File: src/rtl/instr_queue_pkg.sv
`default_nettype none
//------------------------------------------------------------------------------
// Package   : codes
// Purpose   : Instruction field types and bit positions used by the instruction
//             queue and its field decoder.
// Revision  : 1.0 - initial release
//------------------------------------------------------------------------------
package codes;

  typedef logic [5:0]  opcode_t;
  typedef logic [5:0]  funct_t;
  typedef logic [4:0]  regaddr_t;
  typedef logic [4:0]  size_t;
  typedef logic [15:0] imm_t;
  typedef logic [25:0] target_t;

  localparam int OPCODE_HI = 31;
  localparam int OPCODE_LO = 26;
  localparam int RS_HI     = 25;
  localparam int RS_LO     = 21;
  localparam int RT_HI     = 20;
  localparam int RT_LO     = 16;
  localparam int RD_HI     = 15;
  localparam int RD_LO     = 11;
  localparam int SHIFT_HI  = 10;
  localparam int SHIFT_LO  = 6;
  localparam int FUNCT_HI  = 5;
  localparam int FUNCT_LO  = 0;
  localparam int IMM_HI    = 15;
  localparam int IMM_LO    = 0;
  localparam int TARGET_HI = 25;
  localparam int TARGET_LO = 0;

  localparam opcode_t OP_LW  = 6'h23;
  localparam funct_t  FN_ADD = 6'h20;

  typedef struct packed {
    opcode_t  opcode;
    funct_t   funct;
    size_t    shift;
    regaddr_t rs;
    regaddr_t rt;
    regaddr_t rd;
    imm_t     immediate;
    target_t  target;
  } ir_fields_t;

  function automatic ir_fields_t split_word(input logic [31:0] w);
    ir_fields_t f;
    f.opcode    = w[OPCODE_HI:OPCODE_LO];
    f.funct     = w[FUNCT_HI:FUNCT_LO];
    f.shift     = w[SHIFT_HI:SHIFT_LO];
    f.rs        = w[RS_HI:RS_LO];
    f.rt        = w[RT_HI:RT_LO];
    f.rd        = w[RD_HI:RD_LO];
    f.immediate = w[IMM_HI:IMM_LO];
    f.target    = w[TARGET_HI:TARGET_LO];
    return f;
  endfunction

endpackage
`default_nettype wire

File: src/rtl/instr_queue_ir_decode.sv
`default_nettype none
//------------------------------------------------------------------------------
// Module    : ir_decode
// Purpose   : Purely combinational split of a 32-bit instruction word into fields.
// Revision  : 1.0 - initial release
//------------------------------------------------------------------------------
module ir_decode
  import codes::*;
(
  input  logic [31:0] word_i,
  output opcode_t     opcode_o,
  output funct_t      funct_o,
  output size_t       shift_o,
  output regaddr_t    rs_o,
  output regaddr_t    rt_o,
  output regaddr_t    rd_o,
  output imm_t        immediate_o,
  output target_t     target_o
);

  ir_fields_t w_fields;

  assign w_fields    = split_word(word_i);
  assign opcode_o    = w_fields.opcode;
  assign funct_o     = w_fields.funct;
  assign shift_o     = w_fields.shift;
  assign rs_o        = w_fields.rs;
  assign rt_o        = w_fields.rt;
  assign rd_o        = w_fields.rd;
  assign immediate_o = w_fields.immediate;
  assign target_o    = w_fields.target;

endmodule
`default_nettype wire

File: src/rtl/instr_queue.sv
`default_nettype none
//------------------------------------------------------------------------------
// Module    : instr_queue
// Purpose   : Circular instruction FIFO between fetch and decode with decoded
//             head-word fields. Define INSTR_QUEUE_BYPASS_EN to let a push into
//             an empty queue appear at the outputs in the same cycle.
// Revision  : 1.0 - initial release
//------------------------------------------------------------------------------
module instr_queue
  import codes::*;
#(
  parameter int DEPTH = 4,
  parameter int IW    = 32
) (
  input  logic                     clk,
  input  logic                     reset_n_i,
  input  logic                     push_valid_i,
  output logic                     push_ready_o,
  input  logic [IW-1:0]            instr_i,
  input  logic                     pop_i,
  input  logic                     flush_i,
  output logic                     valid_o,
  output logic [$clog2(DEPTH):0]   count_o,
  output opcode_t                  opcode_o,
  output funct_t                   funct_o,
  output size_t                    shift_o,
  output regaddr_t                 rs_o,
  output regaddr_t                 rt_o,
  output regaddr_t                 rd_o,
  output imm_t                     immediate_o,
  output target_t                  target_o
);

  localparam int PW = $clog2(DEPTH);
  localparam int CW = PW + 1;

  logic [IW-1:0] r_mem [DEPTH];
  logic [PW-1:0] r_wr_ptr;
  logic [PW-1:0] r_rd_ptr;
  logic [CW-1:0] r_count;
  logic [CW-1:0] w_count_nxt;

  logic          w_full;
  logic          w_stored_valid;
  logic          w_push;
  logic          w_pop;
  logic          w_store;
  logic          w_advance_rd;
  logic [IW-1:0] w_head;
  logic [31:0]   w_dec_word;

  assign w_full         = (r_count == CW'(DEPTH));
  assign w_stored_valid = (r_count != '0);
  assign push_ready_o   = !w_full || pop_i;
  assign w_push         = push_valid_i && push_ready_o && !flush_i;
  assign w_pop          = pop_i && valid_o;
  assign w_advance_rd   = pop_i && w_stored_valid;

`ifdef INSTR_QUEUE_BYPASS_EN
  logic w_bypass;
  // An empty queue presents the incoming word directly; if decode takes it now it never lands in storage.
  assign w_bypass = !w_stored_valid && push_valid_i && !flush_i;
  assign valid_o  = w_stored_valid || w_bypass;
  assign w_head   = w_stored_valid ? r_mem[r_rd_ptr] : instr_i;
  assign w_store  = w_push && !(w_bypass && pop_i);
`else
  assign valid_o  = w_stored_valid;
  assign w_head   = r_mem[r_rd_ptr];
  assign w_store  = w_push;
`endif

  // Zeroing the word ahead of the decoder forces every field to 0 when nothing is presented.
  assign w_dec_word = valid_o ? w_head[31:0] : 32'd0;
  assign count_o    = r_count;

  always_comb begin
    w_count_nxt = r_count;
    if (w_push && !w_pop) begin
      w_count_nxt = r_count + CW'(1);
    end else if (!w_push && w_pop) begin
      w_count_nxt = r_count - CW'(1);
    end
  end

  always_ff @(posedge clk or negedge reset_n_i) begin
    if (!reset_n_i) begin
      r_wr_ptr <= '0;
      r_rd_ptr <= '0;
      r_count  <= '0;
    end else if (flush_i) begin
      r_wr_ptr <= '0;
      r_rd_ptr <= '0;
      r_count  <= '0;
    end else begin
      if (w_store) begin
        r_wr_ptr <= r_wr_ptr + PW'(1);
      end
      if (w_advance_rd) begin
        r_rd_ptr <= r_rd_ptr + PW'(1);
      end
      r_count <= w_count_nxt;
    end
  end

  always_ff @(posedge clk) begin
    if (w_store) begin
      r_mem[r_wr_ptr] <= instr_i;
    end
  end

  ir_decode u_ir_decode (
    .word_i      (w_dec_word),
    .opcode_o    (opcode_o),
    .funct_o     (funct_o),
    .shift_o     (shift_o),
    .rs_o        (rs_o),
    .rt_o        (rt_o),
    .rd_o        (rd_o),
    .immediate_o (immediate_o),
    .target_o    (target_o)
  );

endmodule
`default_nettype wire

File: config.mk
export PLATFORM = asap7
export DESIGN_NAME = instr_queue
export DESIGN_NICKNAME = d
export VERILOG_FILES = /design/src/rtl/instr_queue_pkg.sv /design/src/rtl/instr_queue_ir_decode.sv /design/src/rtl/instr_queue.sv
export SDC_FILE = /design/constraint.sdc
export NUM_CORES = 1
export LEC_CHECK = 0
export BUFFER_PORTS_ARGS = -buffer_cell BUFx2_ASAP7_75t_R
export CAP_MARGIN = 25
export CORE_MARGIN = 1
export CORE_UTILIZATION = 30
export CORNER = BC
export CTS_CLUSTER_DIAMETER = 25
export DETAILED_ROUTE_END_ITERATION = 12
export GPL_TIMING_DRIVEN = 0
export RECOVER_POWER = 100
export SYNTH_ARGS = -nofsm -noshare
export SYNTH_HDL_FRONTEND = slang
export SYNTH_HIERARCHICAL = 1
export SYNTH_MINIMUM_KEEP_SIZE = 0
export SYNTH_SLANG_ARGS = --single-unit
File: constraint.sdc
# times in ps, capacitances in fF
create_clock -name clk -period 500 [get_ports clk]
set_clock_uncertainty 20 [all_clocks]
set_input_delay 75 -clock clk [delete_from_list [all_inputs] [get_ports clk]]
set_output_delay 75 -clock clk [all_outputs]
set_load 3 [all_outputs]
# Word level (Yosys, flattened, before mapping)
# Memory sizes are Yosys's and may differ from the RTL's.
# Index checks and enable logic that the tools add are counted.
# Widths: inputs -> output; s select.
[word_totals]
in_bits = 37
memories = 1
ram_bits = 128
register_bits = 7
out_inout_bits = 79
word_cells = 33
[mem_list]
columns = ["memory", "depth", "width", "rd", "rd_ports_with_merged_regs", "wr", "line_no", "source"]
rows = [
  ["r_mem", 4, 32, 1, 0, 1, "instr_queue.sv:37", "logic [IW-1:0] r_mem [DEPTH];"],
]
[classes]
n_reduce_logical = 14
mux = 10
add_sub_neg = 4
n_eq_ne = 1
[op_table]
columns = ["operator", "n"]
rows = [
  ["$mux 32", 1],
  ["$mux 3", 3],
  ["$mux 2", 4],
  ["$reduce_bool 3->1", 2],
  ["$logic_and 1x1->1", 5],
  ["$add 2x1->2 const B", 2],
  ["$logic_not 1->1", 4],
  ["$reduce_bool 2->1", 2],
  ["$add 3x1->3 const B", 1],
  ["$eq 3x3->1 const B", 1],
  ["$sub 3x1->3 const B", 1],
  ["$mux 1", 2],
  ["$logic_or 1x1->1", 1],
]

# Logic depth before layout (Yosys ltp)
# Gate-level depths: netlist (run 1).
[logic_depth]
depth_word = 10
ltp_mapped = 10

# Cells and area by module
# Netlist (run 1), hierarchy kept.
[by_module_without_submodules]
columns = ["module", "area_per_inst_um2", "seq_area_each_um2", "cells_each", "instances"]
rows = [
  ["instr_queue", 98.065, 39.978, 812, 1],
  ["ir_decode", 5.395, 0.000, 74, 1],
]

# Worst setup path before layout (run 1)
# Ideal clock, no wire load.
[synth_path]
path_type = "input -> register"
from = "input pop_i"
to = "register r_count[2] (netlist: count_o[2])"
path_stages = 10
slack_ps = 198.6
required_time_ps = 474.8
setup_time_ps = 5.2
t_arrival_ps = 276.2
cell_sequence = "BUFx3 -> NOR2x2 -> AO211x2 -> BUFx2 -> NOR2x1 -> FAx1 -> INVx1 -> OR3x1 -> AO33x2 -> OA21x2"
[synth_via]
elab_chain_cells = 6
elab_cells_between_ends = 11
cone_classes = "mux (2); reduce/logical (9)"
[synth_rtl]
columns = ["element", "line_no", "source"]
rows = [
  ["start, declared", "instr_queue.sv:20", "input logic pop_i,"],
  ["$logic_or 1x1->1", "instr_queue.sv:54", "assign push_ready_o = !w_full || pop_i;"],
  ["$logic_and 1x1->1 (2 in a row)", "instr_queue.sv:55", "assign w_push = push_valid_i && push_ready_o && !flush_i;"],
  ["$logic_and 1x1->1 or $logic_not 1->1 (tied branches)", "instr_queue.sv:78, instr_queue.sv:80", ""],
  ["$mux 3 or $logic_and 1x1->1 (tied branches)", "instr_queue.sv:78, instr_queue.sv:80", ""],
  ["$mux 3 or $reduce_bool 3->1 (tied branches)", "--", ""],
  ["end signal, assigned", "instr_queue.sv:101", "r_count <= w_count_nxt;"],
  ["end, declared", "instr_queue.sv:40", "logic [CW-1:0] r_count;"],
]
# Parallel ways exist; a longest one is shown, timed or not.
# A chain may end at the register's enable or synchronous reset.

# Worst setup path in the final report (run 1)
[layout_path]
from = "register r_rd_ptr[0]"
to = "output rd_o[3]"
[layout_via]
elab_chain_cells = 2
[layout_rtl]
columns = ["element", "line_no", "source"]
rows = [
  ["start, declared", "instr_queue.sv:39", "logic [PW-1:0] r_rd_ptr;"],
  ["start signal, assigned", "instr_queue.sv:99", "r_rd_ptr <= r_rd_ptr + PW'(1);"],
  ["$mem_v2 4x32", "--", ""],
  ["$mux 32", "instr_queue.sv:73", "assign w_dec_word = valid_o ? w_head[31:0] : 32'd0;"],
  ["end, declared", "instr_queue.sv:29", "output regaddr_t rd_o,"],
]
# Every way passes these cells.

==> metrics, run 1 <==
status=finished clean; routed length per placed instance=2.26 µm; Total GRT Usage=7.50%; vias in the first global route=7359; Finished Layout Cells=1174; mapped cell area=103 µm²; Max stage delay cell, worst path=DFFASRHQNx1; GP Congestion=0.559; fmax=2820 MHz; reg2reg end=count_o[2]$_DFFE_PN0P_; die area=423 µm²; CP Class=flop to output pin; Yosys reg bits=135; max cap viols=0; worst hold path type=primary input to flop; crit-path cells=BUFx2 > BUFx2 > NAND2x1 > OA211x2 > OA21x2 > BUFx2 > BUFx2; WL M4=221 µm; post-route setup slack=146 ps; Total Neg Setup Slack=0 ps; largest net degree at the start of global routing=17; RSZ-0062 raised after global routing=no; post-CTS resize count=0; PD cells=20900 nW/µm²; Critical Path Start=r_rd_ptr[0]$_DFFE_PN0P_; Most common cell on crit path=BUFx2; YS warnings=33; commonest cells after routing, fill and taps aside=BUFx2 (268), INVx1 (140), DFFHQNx1 (128); synthesis-to-layout area growth=16.9%; DRC Markers=0; CP top delay family=buffers and inverters; ys async rst share=5.19%; Worst Setup EP=rd_o[3]; die width=20.6 µm; area of the multi-input gates=45.9 µm²; IO Pins=116; Worst setup EP type=output pin; via count=8184; vias per cell=6.97; placed wire-length estimate=1870 µm; Root Buffer=BUFx4; number of diodes=0; M3 wire length=1220 µm; Period minus WS final=354 ps; sequential element share of the synthesized area=38.6%; Nets=1063; Routed WL=2650 µm; Rel. slew slack=74.2%; placed cell count=1140; RR Startpoint=count_o[0]$_DFFE_PN0P_; maximum vdd drop=4270 µV; Skew-Pair Late Insertion Delay=65 ps; Data arrival, critical path=259 ps; chip height=20.6 µm; Clock transition at path regs=13 ps; register area=40.0 µm²; first-pass GRT wire length=4010 µm; pre-CTS WS=180 ps; hold_buf cts=2; commonest non-fill, non-tap cell in the layout=BUFx2; post-synth cell types=28; Worst R2R Setup Slack=191 ps; Tcrit/Tclk final=70.8%; WL M2=1130 µm; Critical Path Fanout Max=10; CTS Sinks=135; Levels on crit path=7; clk buf depth=2; worst endpoint required time=405 ps; max-slew violations=0; static leakage power=74.5 nW; fillers=1694; Final Hold Fails=0; R2R depth=9; hold slack final=5.66 ps; CTS Buf Count=17; port bufs=112; DRT Pass-1 Iters=4; CP peak stage delay=47 ps; DRT antenna net count=0; Post-synth top flop=DFFHQNx1; DRT iter0 DRCs=197; htree depth=4; crit path buf inv count=4; worst slew pin tran=82.6 ps; Syn Inst Count=886; Setup Fix Bufs, Post-CTS=0; Core ar.=340 µm²; row cnt=68; startpoint types=flop; Finish-stage setup viols=0; GRT overflow=0; Avg Cell Area, Syn=0.117 µm²; CTS tree=built; layout cell share with drive strength beyond 1=44.4%; Initial Utilization=30.4%
cell type report:
class                   instances  area share, %
plain buffers                 153           9.25
repair buffers                114           6.87
well taps                     136           3.28
clock buffers                  23           3.62
tie cells                       7          0.253
flip-flops and latches        135           33.1
clock inverters                 9          0.651
inverters                     140           5.07
multi-input cells             457           37.9
how the worst min path moves through the flow:
stage	start	endpoint	slack (ps)	cells past startpoint
after floorplan	r_mem[1][0]$_DFFE_PP_	r_mem[1][0]$_DFFE_PP_	23	2
after global placement	r_mem[1][27]$_DFFE_PP_	r_mem[1][27]$_DFFE_PP_	24	2
after detailed placement	r_mem[1][24]$_DFFE_PP_	r_mem[1][24]$_DFFE_PP_	24	2
after CTS	flush_i	r_wr_ptr[1]$_DFFE_PN0P_	4	2
after global routing	flush_i	r_wr_ptr[1]$_DFFE_PN0P_	2	2
final	flush_i	r_wr_ptr[1]$_DFFE_PN0P_	6	2
worst register-to-register path: stages, from the launching register on:
cell         delay, ps
DFFASRHQNx1         62
AND2x2              31
AO211x2             35
BUFx2               30
NOR2x1              17
FAx1                29
INVx1               10
OR3x1               25
AO33x2              30
OA21x2              17
Yosys cell counts (5+ instances only):
master	count	share of area, %
AND2x2	7	0.59
AO21x1	78	6.6
AND4x1	96	9.5
INVx1	140	5.9
AO21x2	20	2.0
DFFASRHQNx1	7	2.6
BUFx3	5	0.42
OR4x1	33	3.3
OA211x2	64	7.2
OA21x2	65	6.4
NAND2x1	68	5.7
OR3x1	7	0.59
BUFx2	145	10
DFFHQNx1	128	36
stage by stage:
step	util [%]	cell area (µm²)	total power, W
after global routing	35.6	121	0.00261
after floorplan	-	104	0.00181
after global placement	34.1	116	0.00210
after CTS	35.6	121	0.00253
after detailed placement	34.1	116	0.00211
final	35.6	121	0.00252
per-layer routing:
layer / track usage, % / share of wire (%) / up-vias
M3: 14.4 / 46 / 473
M7: 0 / 0 / -
M5: 2.00 / 3.1 / 0
M4: 2.09 / 8.3 / 81
M6: 0 / 0 / 0
M2: 18.0 / 43 / 4409
M1: - / - / 3221
cell families (layout without fill, tap and decap cells):
group           after synthesis  after routing  synth area share (%)
buf+inv                     293            439                  17.0
compound gates              233            233                  23.1
simple gates                220            220                  20.6
flops                       135            135                  38.6
xor+xnor                      3              3                 0.465
fa+ha+maj                     1              1                 0.197
other cells                   1              7                0.0423
power by group:
part           internal, W  leakage [nW]  switching, W
sequential        0.000699          21.1     0.0000869
clock             0.000253          4.70      0.000180
combinational     0.000664          48.7      0.000639
total              0.00162          74.5      0.000905
flip-flops by register name, summed over array words and instances (netlist names):
name,flops
count_o,3
r_mem,128
r_rd_ptr,2
r_wr_ptr,2
Note: power is estimated with default switching activity, not from simulation.
==> run 2, diff against run 1 <==
clock period = 340 ps   (was 500 ps; I/O delays follow)
==> run 2 against run 1 <==
Power grew 48%. Wire length grew 0.53%. Worst hold slack lost 1.7 ps. Global-route usage grew 0.058 points. First-iteration DRC count grew 4.1%. Count of clock-buffer cells in the layout is the same. Largest power group unchanged. Register-to-register slack lost 170 ps. Clock power grew 47%. Sequential share of layout area shrank 0.75 points.
==> metrics, run 2 (synthesis results as in run 1) <==
CTS Buf Count=17 (unchanged); Total GRT Usage=7.56% (was 7.50%); placed wire-length estimate=1870 µm (unchanged); via count=8329 (was 8184); Skew-Pair Late Insertion Delay=65 ps (about the same); Data arrival, critical path=259 ps (about the same); routed length per placed instance=2.20 µm (was 2.26 µm); CP top delay family=buffers and inverters (unchanged); Most common cell on crit path=BUFx2 (unchanged); vias in the first global route=7576 (was 7359); R2R depth=9 (unchanged); Root Buffer=BUFx4 (unchanged); Finish-stage setup viols=0 (unchanged); largest net degree at the start of global routing=17 (unchanged); worst hold path type=primary input to flop (unchanged); GP Congestion=0.559 (unchanged); max reg flops=128 (unchanged); fillers=1708 (was 1694); crit-path cells=INVx1 > BUFx2 > OA211x2 > OA21x2 > BUFx2 > BUFx2 (was BUFx2 > BUFx2 > NAND2x1 > OA211x2 > OA21x2 > BUFx2 > BUFx2); Final Hold Fails=0 (unchanged); IO Pins=116 (unchanged); Core ar.=340 µm² (unchanged); DRT antenna net count=0 (unchanged); crit path buf inv count=4 (unchanged); Biggest register=r_mem (unchanged); static leakage power=76.3 nW (was 74.5 nW); CTS Sinks=135 (unchanged); vias per cell=6.88 (was 6.97); worst endpoint required time=269 ps (was 405 ps); CTS tree=built (unchanged); Critical Path Fanout Max=10 (unchanged); commonest cells after routing, fill and taps aside=BUFx2 (300), INVx1 (140), DFFHQNx1 (128) (was BUFx2 (268), INVx1 (140), DFFHQNx1 (128)); first-pass GRT wire length=4060 µm (was 4010 µm); DRT Pass-1 Iters=4 (unchanged); clk buf depth=2 (unchanged); startpoint types=flop (unchanged); Initial Utilization=30.4% (unchanged); Setup Fix Bufs, Post-CTS=0 (unchanged); Max stage delay cell, worst path=DFFASRHQNx1 (unchanged); fmax=3030 MHz; Period minus WS final=330 ps; Total Neg Setup Slack=0 ps (unchanged); CP Class=flop to output pin (unchanged); CP peak stage delay=59 ps (was 47 ps); power consumption=0.00373 W (was 0.00252 W); number of diodes=0 (unchanged); Rel. slew slack=73.9% (was 74.2%); max cap viols=0 (unchanged); max-slew violations=0 (unchanged); Clock transition at path regs=13 ps (about the same); maximum vdd drop=6300 µV (was 4270 µV); Levels on crit path=6 (was 7); RSZ-0062 raised after global routing=no (unchanged); htree depth=4 (unchanged); DRT iter0 DRCs=205 (was 197); die width=20.6 µm (unchanged); Tcrit/Tclk final=97.1%; worst slew pin tran=83.5 ps (was 82.6 ps); status=finished clean (unchanged); hold path cells=4 (was 2); port bufs=112 (unchanged); GRT overflow=0 (unchanged); Routed WL=2660 µm (was 2650 µm); chip height=20.6 µm (unchanged); Nets=1099 (was 1063); row cnt=68 (unchanged); commonest non-fill, non-tap cell in the layout=BUFx2 (unchanged); synthesis-to-layout area growth=19.6% (was 16.9%); PD cells=30100 nW/µm² (was 20900 nW/µm²); layout cell share with drive strength beyond 1=46.4% (was 44.4%); die area=423 µm² (unchanged); Worst setup EP type=output pin (unchanged); DRC Markers=0 (unchanged)
==> run 2: cell count changes in the layout (fill, tap and decap cells not counted), sizes merged <==
cell,delta
BUF,+36
==> run 2: where the power goes <==
part           switching, W  total (W)  internal [W]
Combinational      0.000943    0.00193      0.000988
Sequential         0.000131    0.00116       0.00103
Clock              0.000264   0.000636      0.000372
Total               0.00134    0.00373       0.00239
==> run 2: stage by stage <==
| stage | worst slack [ps] | hold WS [ps] | utilization, % | cells | area (µm²) |
|---|---|---|---|---|---|
| 6_report | 10.0 | 3.92 | 36.4 | 1210 | 124 |
| 5_1_grt | 2.70 | 1.53 | 36.4 | 1210 | 124 |
| 4_1_cts | 7.96 | 2.77 | 36.4 | 1210 | 124 |
| 3_5_place_dp | 32.4 | 24.3 | 34.1 | 1140 | 116 |
| 3_3_place_gp | 34.4 | 24.3 | 34.1 | 1140 | 116 |
| 2_1_floorplan | 53.2 | 14.1 | - | 892 | 104 |
==> run 2: metal layers <==
| layer | wire length, µm | vias up | track usage [%] |
|---|---|---|---|
| M1 | - | 3292 | - |
| M2 | 1140 | 4490 | 18.1 |
| M3 | 1240 | 471 | 14.8 |
| M4 | 216 | 76 | 1.97 |
| M5 | 67 | 0 | 1.80 |
| M6 | 0 | 0 | 0 |
| M7 | 0 | - | 0 |
==> run 2: layout make-up <==
cell class / instances / area, µm² / share of cell area, %
tie: 7 / 0.306 / 0.247
inverter: 140 / 6.12 / 4.95
multi-input combinational: 457 / 46.0 / 37.2
tap: 136 / 3.97 / 3.21
buffer: 153 / 11.2 / 9.09
clock inverter: 9 / 0.787 / 0.636
timing repair buffer: 150 / 10.9 / 8.84
sequential: 135 / 40.0 / 32.3
clock buffer: 23 / 4.37 / 3.54
==> run 2: path summary, 6_finish.rpt <==
path	startpoint	endpoint	slack [ps]
max	r_rd_ptr[1]$_DFFE_PN0P_	immediate_o[1]	10
min	instr_i[28]	r_mem[2][28]$_DFFE_PP_	4
max reg2reg	count_o[0]$_DFFE_PN0P_	count_o[2]$_DFFE_PN0P_	25
min reg2reg	r_mem[1][24]$_DFFE_PP_	r_mem[1][24]$_DFFE_PP_	25
max in group asynchronous	reset_n_i	r_rd_ptr[1]$_DFFE_PN0P_	273
min in group asynchronous	reset_n_i	r_wr_ptr[0]$_DFFE_PN0P_	8
==> run 2: repair_timing <==
item                                    in CTS  in global routing
resized for setup                            0                  5
endpoints found under the hold margin      106                  0
hold buffers                                38                  0
endpoints found under the setup margin       0                 50
==> run 2: worst register-to-register path: stages (launching register included) <==
cell and delay [ps]:
DFFASRHQNx1 65, AND2x2 32, AO211x2 35, BUFx2 31
NOR2x1 17, FAx1 29, INVx1 10, OR3x1 25
AO33x2 30, OA21x2 17
==> run 3, diff against run 2 <==
ABC_AREA = 1   (was unset)
GPL_ROUTABILITY_DRIVEN = 0   (was unset)
==> run 3 against run 2 <==
Final cell count shrank 9.8%. First-iteration DRC count shrank 55%. Sequential power is essentially flat. Wire length shrank 19%. Sequential share of layout area grew 1.4 points. Synthesized area shrank 9.0%. Worst hold slack lost 1.8 ps. Non-clock buffer count grew 14. Flip-flop and latch count is the same. Critical path depth grew 1. Largest cell class unchanged.
==> metrics, run 3 <==
status=finished clean (unchanged); via count=6935 (was 8329); IO Pins=116 (unchanged); RSZ-0062 raised after global routing=no (unchanged); Most common cell on crit path=BUFx2 (unchanged); Routed WL=2160 µm (was 2660 µm); Comb power frac=51.2% (was 51.8%); register area=40.0 µm² (unchanged); part of the power in registers=28.6% (was 31.1%); fmax=3050 MHz (was 3030 MHz); Critical Path Fanout Max=10 (unchanged); max reg flops=128 (unchanged); first-pass GRT wire length=3320 µm (was 4060 µm); Synth top area share=39.6% (was 36.1%); worst hold path type=primary input to flop (unchanged); placed wire-length estimate=1450 µm (was 1870 µm); row cnt=65 (was 68); Total GRT Usage=6.81% (was 7.56%); Max stage delay cell, worst path=DFFASRHQNx1 (unchanged); port bufs=114 (was 112); max cap viols=0 (unchanged); Initial Utilization=30.4% (about the same); routed length per placed instance=1.98 µm (was 2.20 µm); CTS tree=built (unchanged); htree depth=4 (unchanged); Clock Power Share=20.2% (was 17.1%); clk buf depth=2 (unchanged); YS warnings=33 (unchanged); largest net degree at the start of global routing=17 (unchanged); fillers=1598 (was 1708); area of the multi-input gates=43.6 µm² (was 46.0 µm²); net switching power=0.00142 W (was 0.00134 W); Final Hold Fails=0 (unchanged); sequential element share of the synthesized area=42.4% (was 38.6%); GRT overflow=0 (unchanged); DRT antenna net count=0 (unchanged); maximum vdd drop=6190 µV (was 6300 µV); die width=19.7 µm (was 20.6 µm); post-route setup slack=12.1 ps (was 10.0 ps); most common cell in the netlist=NAND2x1 (was BUFx2); placed cell count=982 (was 1140); worst slew pin tran=73.3 ps (was 83.5 ps); CP Class=flop to output pin (unchanged); commonest cells after routing, fill and taps aside=BUFx2 (310), NAND2x1 (138), AO21x1 (131) (was BUFx2 (300), INVx1 (140), DFFHQNx1 (128)); synthesis-to-layout area growth=26.0% (was 19.6%); Finished Layout Cells=1092 (was 1210); DRC Markers=0 (unchanged); Synth area leaders=DFFHQNx1 (40%), OA21x2 (14%), NAND2x1 (13%), AO21x1 (12%), BUFx2 (8.3%) (was DFFHQNx1 (36%), BUFx2 (10%), AND4x1 (9.5%), OA211x2 (7.2%), AO21x1 (6.6%)); top post-synthesis cells by count=NAND2x1 (136), AO21x1 (131), OA21x2 (130), DFFHQNx1 (128), BUFx2 (107) (was BUFx2 (145), INVx1 (140), DFFHQNx1 (128), AND4x1 (96), AO21x1 (78)); die area=389 µm² (was 423 µm²); Data arrival, critical path=257 ps (was 259 ps); mapped cell area=94.2 µm² (was 103 µm²); Period minus WS final=328 ps (was 330 ps); Tcrit/Tclk final=96.4% (was 97.1%); Post-synth top flop=DFFHQNx1 (unchanged); startpoint types=flop (unchanged); CP peak stage delay=42 ps (was 59 ps); Clock transition at path regs=12 ps (was 13 ps); PD cells=33900 nW/µm² (was 30100 nW/µm²); static leakage power=73.4 nW (was 76.3 nW); Syn Inst Count=732 (was 886); Total Neg Setup Slack=0 ps (unchanged); switching share of power=35.3% (was 35.9%); power consumption=0.00402 W (was 0.00373 W); Core ar.=310 µm² (was 340 µm²); Avg Cell Area, Syn=0.129 µm² (was 0.117 µm²); Biggest register=r_mem (unchanged); Yosys reg bits=135 (unchanged); DRT iter0 DRCs=92 (was 205); Finish-stage setup viols=0 (unchanged); DRT Pass-1 Iters=3 (was 4); crit-path cells=BUFx2 > NAND3x1 > INVx2 > BUFx3 > AOI21x1 > BUFx2 > BUFx2 (was INVx1 > BUFx2 > OA211x2 > OA21x2 > BUFx2 > BUFx2); Root Buffer=BUFx4 (unchanged); Rel. slew slack=77.1% (was 73.9%); CTS Sinks=135 (unchanged); chip height=19.7 µm (was 20.6 µm); Worst setup EP type=output pin (unchanged); Skew-Pair Late Insertion Delay=61 ps (was 65 ps); vias per cell=6.35 (was 6.88); pre-CTS WS=52.2 ps (was 32.4 ps); cell taking the most area after synthesis=DFFHQNx1 (unchanged); fin util=38.3% (was 36.4%); number of diodes=0 (unchanged); worst endpoint required time=269 ps (about the same); Nets=987 (was 1099); max-slew violations=0 (unchanged); commonest non-fill, non-tap cell in the layout=BUFx2 (unchanged); layout cell share with drive strength beyond 1=50.5% (was 46.4%); Pint=0.00260 W (was 0.00239 W); post-synth cell types=24 (was 28); vias in the first global route=6490 (was 7576); ys async rst share=5.19% (unchanged); CTS Buf Count=17 (unchanged)
run 3: cell types whose count changed after synthesis, sizes merged, moves of 5 or more:
cell / delta
AO21: +33
OR3: -6
INV: -125
OA21: +65
OR4: -33
NAND2: +70
BUF: -28
AOI21: +32
OAI21: +5
OA211: -64
AND4: -96
run 3: logic make-up after synthesis:
| kind of cell | share of synthesized area [%] |
|---|---|
| simple gates | 14.6 |
| other cells | 0.0464 |
| flops | 42.4 |
| compound gates | 31.6 |
| fa+ha+maj | 0.217 |
| buf+inv | 11.0 |
run 3: critical path, delay by kind of cell (launching register included):
family / cells / cell delay (ps)
buffers and inverters: 5 / 104
DFF: 1 / 42
and+or+nand+nor: 1 / 25
AOI/OAI and AO/OA: 1 / 21
run 3: final timing paths:
path	startpoint	end	depth (start not counted)	slack, ps
min in group asynchronous	reset_n_i	count_o[0]$_DFFE_PN0P_	5	11
max	count_o[0]$_DFFE_PN0P_	immediate_o[1]	7	12
max reg2reg	count_o[1]$_DFFE_PN0P_	r_mem[2][5]$_DFFE_PP_	8	63
min	instr_i[11]	r_mem[1][11]$_DFFE_PP_	3	2
min reg2reg	r_mem[3][28]$_DFFE_PP_	r_mem[3][28]$_DFFE_PP_	2	25
max in group asynchronous	reset_n_i	r_rd_ptr[1]$_DFFE_PN0P_	5	272
run 3: what timing repair did:
item / 4_1_cts / 5_1_grt
setup buffers: 1 / 1
endpoints found under the hold margin: 141 / 5
gates resized for setup: 4 / 4
hold buffers: 74 / 2
setup endpoints to repair: 70 / 62
run 3: power groups by stage:
| stage | Sequential, W | Combinational (W) | Clock, W |
|---|---|---|---|
| after CTS | 0.00115 | 0.00208 | 0.000816 |
| after detailed placement | 0.00117 | 0.00205 | 0 |
| after floorplan | 0.00116 | 0.00157 | 0 |
| after global placement | 0.00117 | 0.00204 | 0 |
| final | 0.00115 | 0.00206 | 0.000811 |
| after global routing | 0.00116 | 0.00215 | 0.000835 |
run 3: stage by stage:
step                hold slack, ps  instance area (µm²)
detailed placement            24.1                  107
global placement              24.1                  107
floorplan                     14.1                 94.4
CTS                          0.525                  119
global route                 0.123                  119
finish                        2.14                  119
run 3: area by class of cell:
cell class / count / share of cell area (%)
Multi-Input combinational cell: 456 / 36.7
Sequential cell: 135 / 33.7
Timing Repair Buffer: 192 / 11.8
Buffer: 125 / 7.81
Clock buffer: 26 / 5.23
Tap cell: 130 / 3.19
Clock inverter: 6 / 0.712
Inverter: 15 / 0.590
Tie cell: 7 / 0.258
run 3: routing by layer:
| layer | vias up | GRT usage [%] | routed length (µm) |
|---|---|---|---|
| M7 | - | 0 | 0 |
| M6 | 0 | 0 | 0 |
| M5 | 0 | 1.53 | 59 |
| M4 | 72 | 2.05 | 140 |
| M3 | 290 | 13.8 | 1030 |
| M2 | 3770 | 15.7 | 929 |
| M1 | 2803 | - | - |
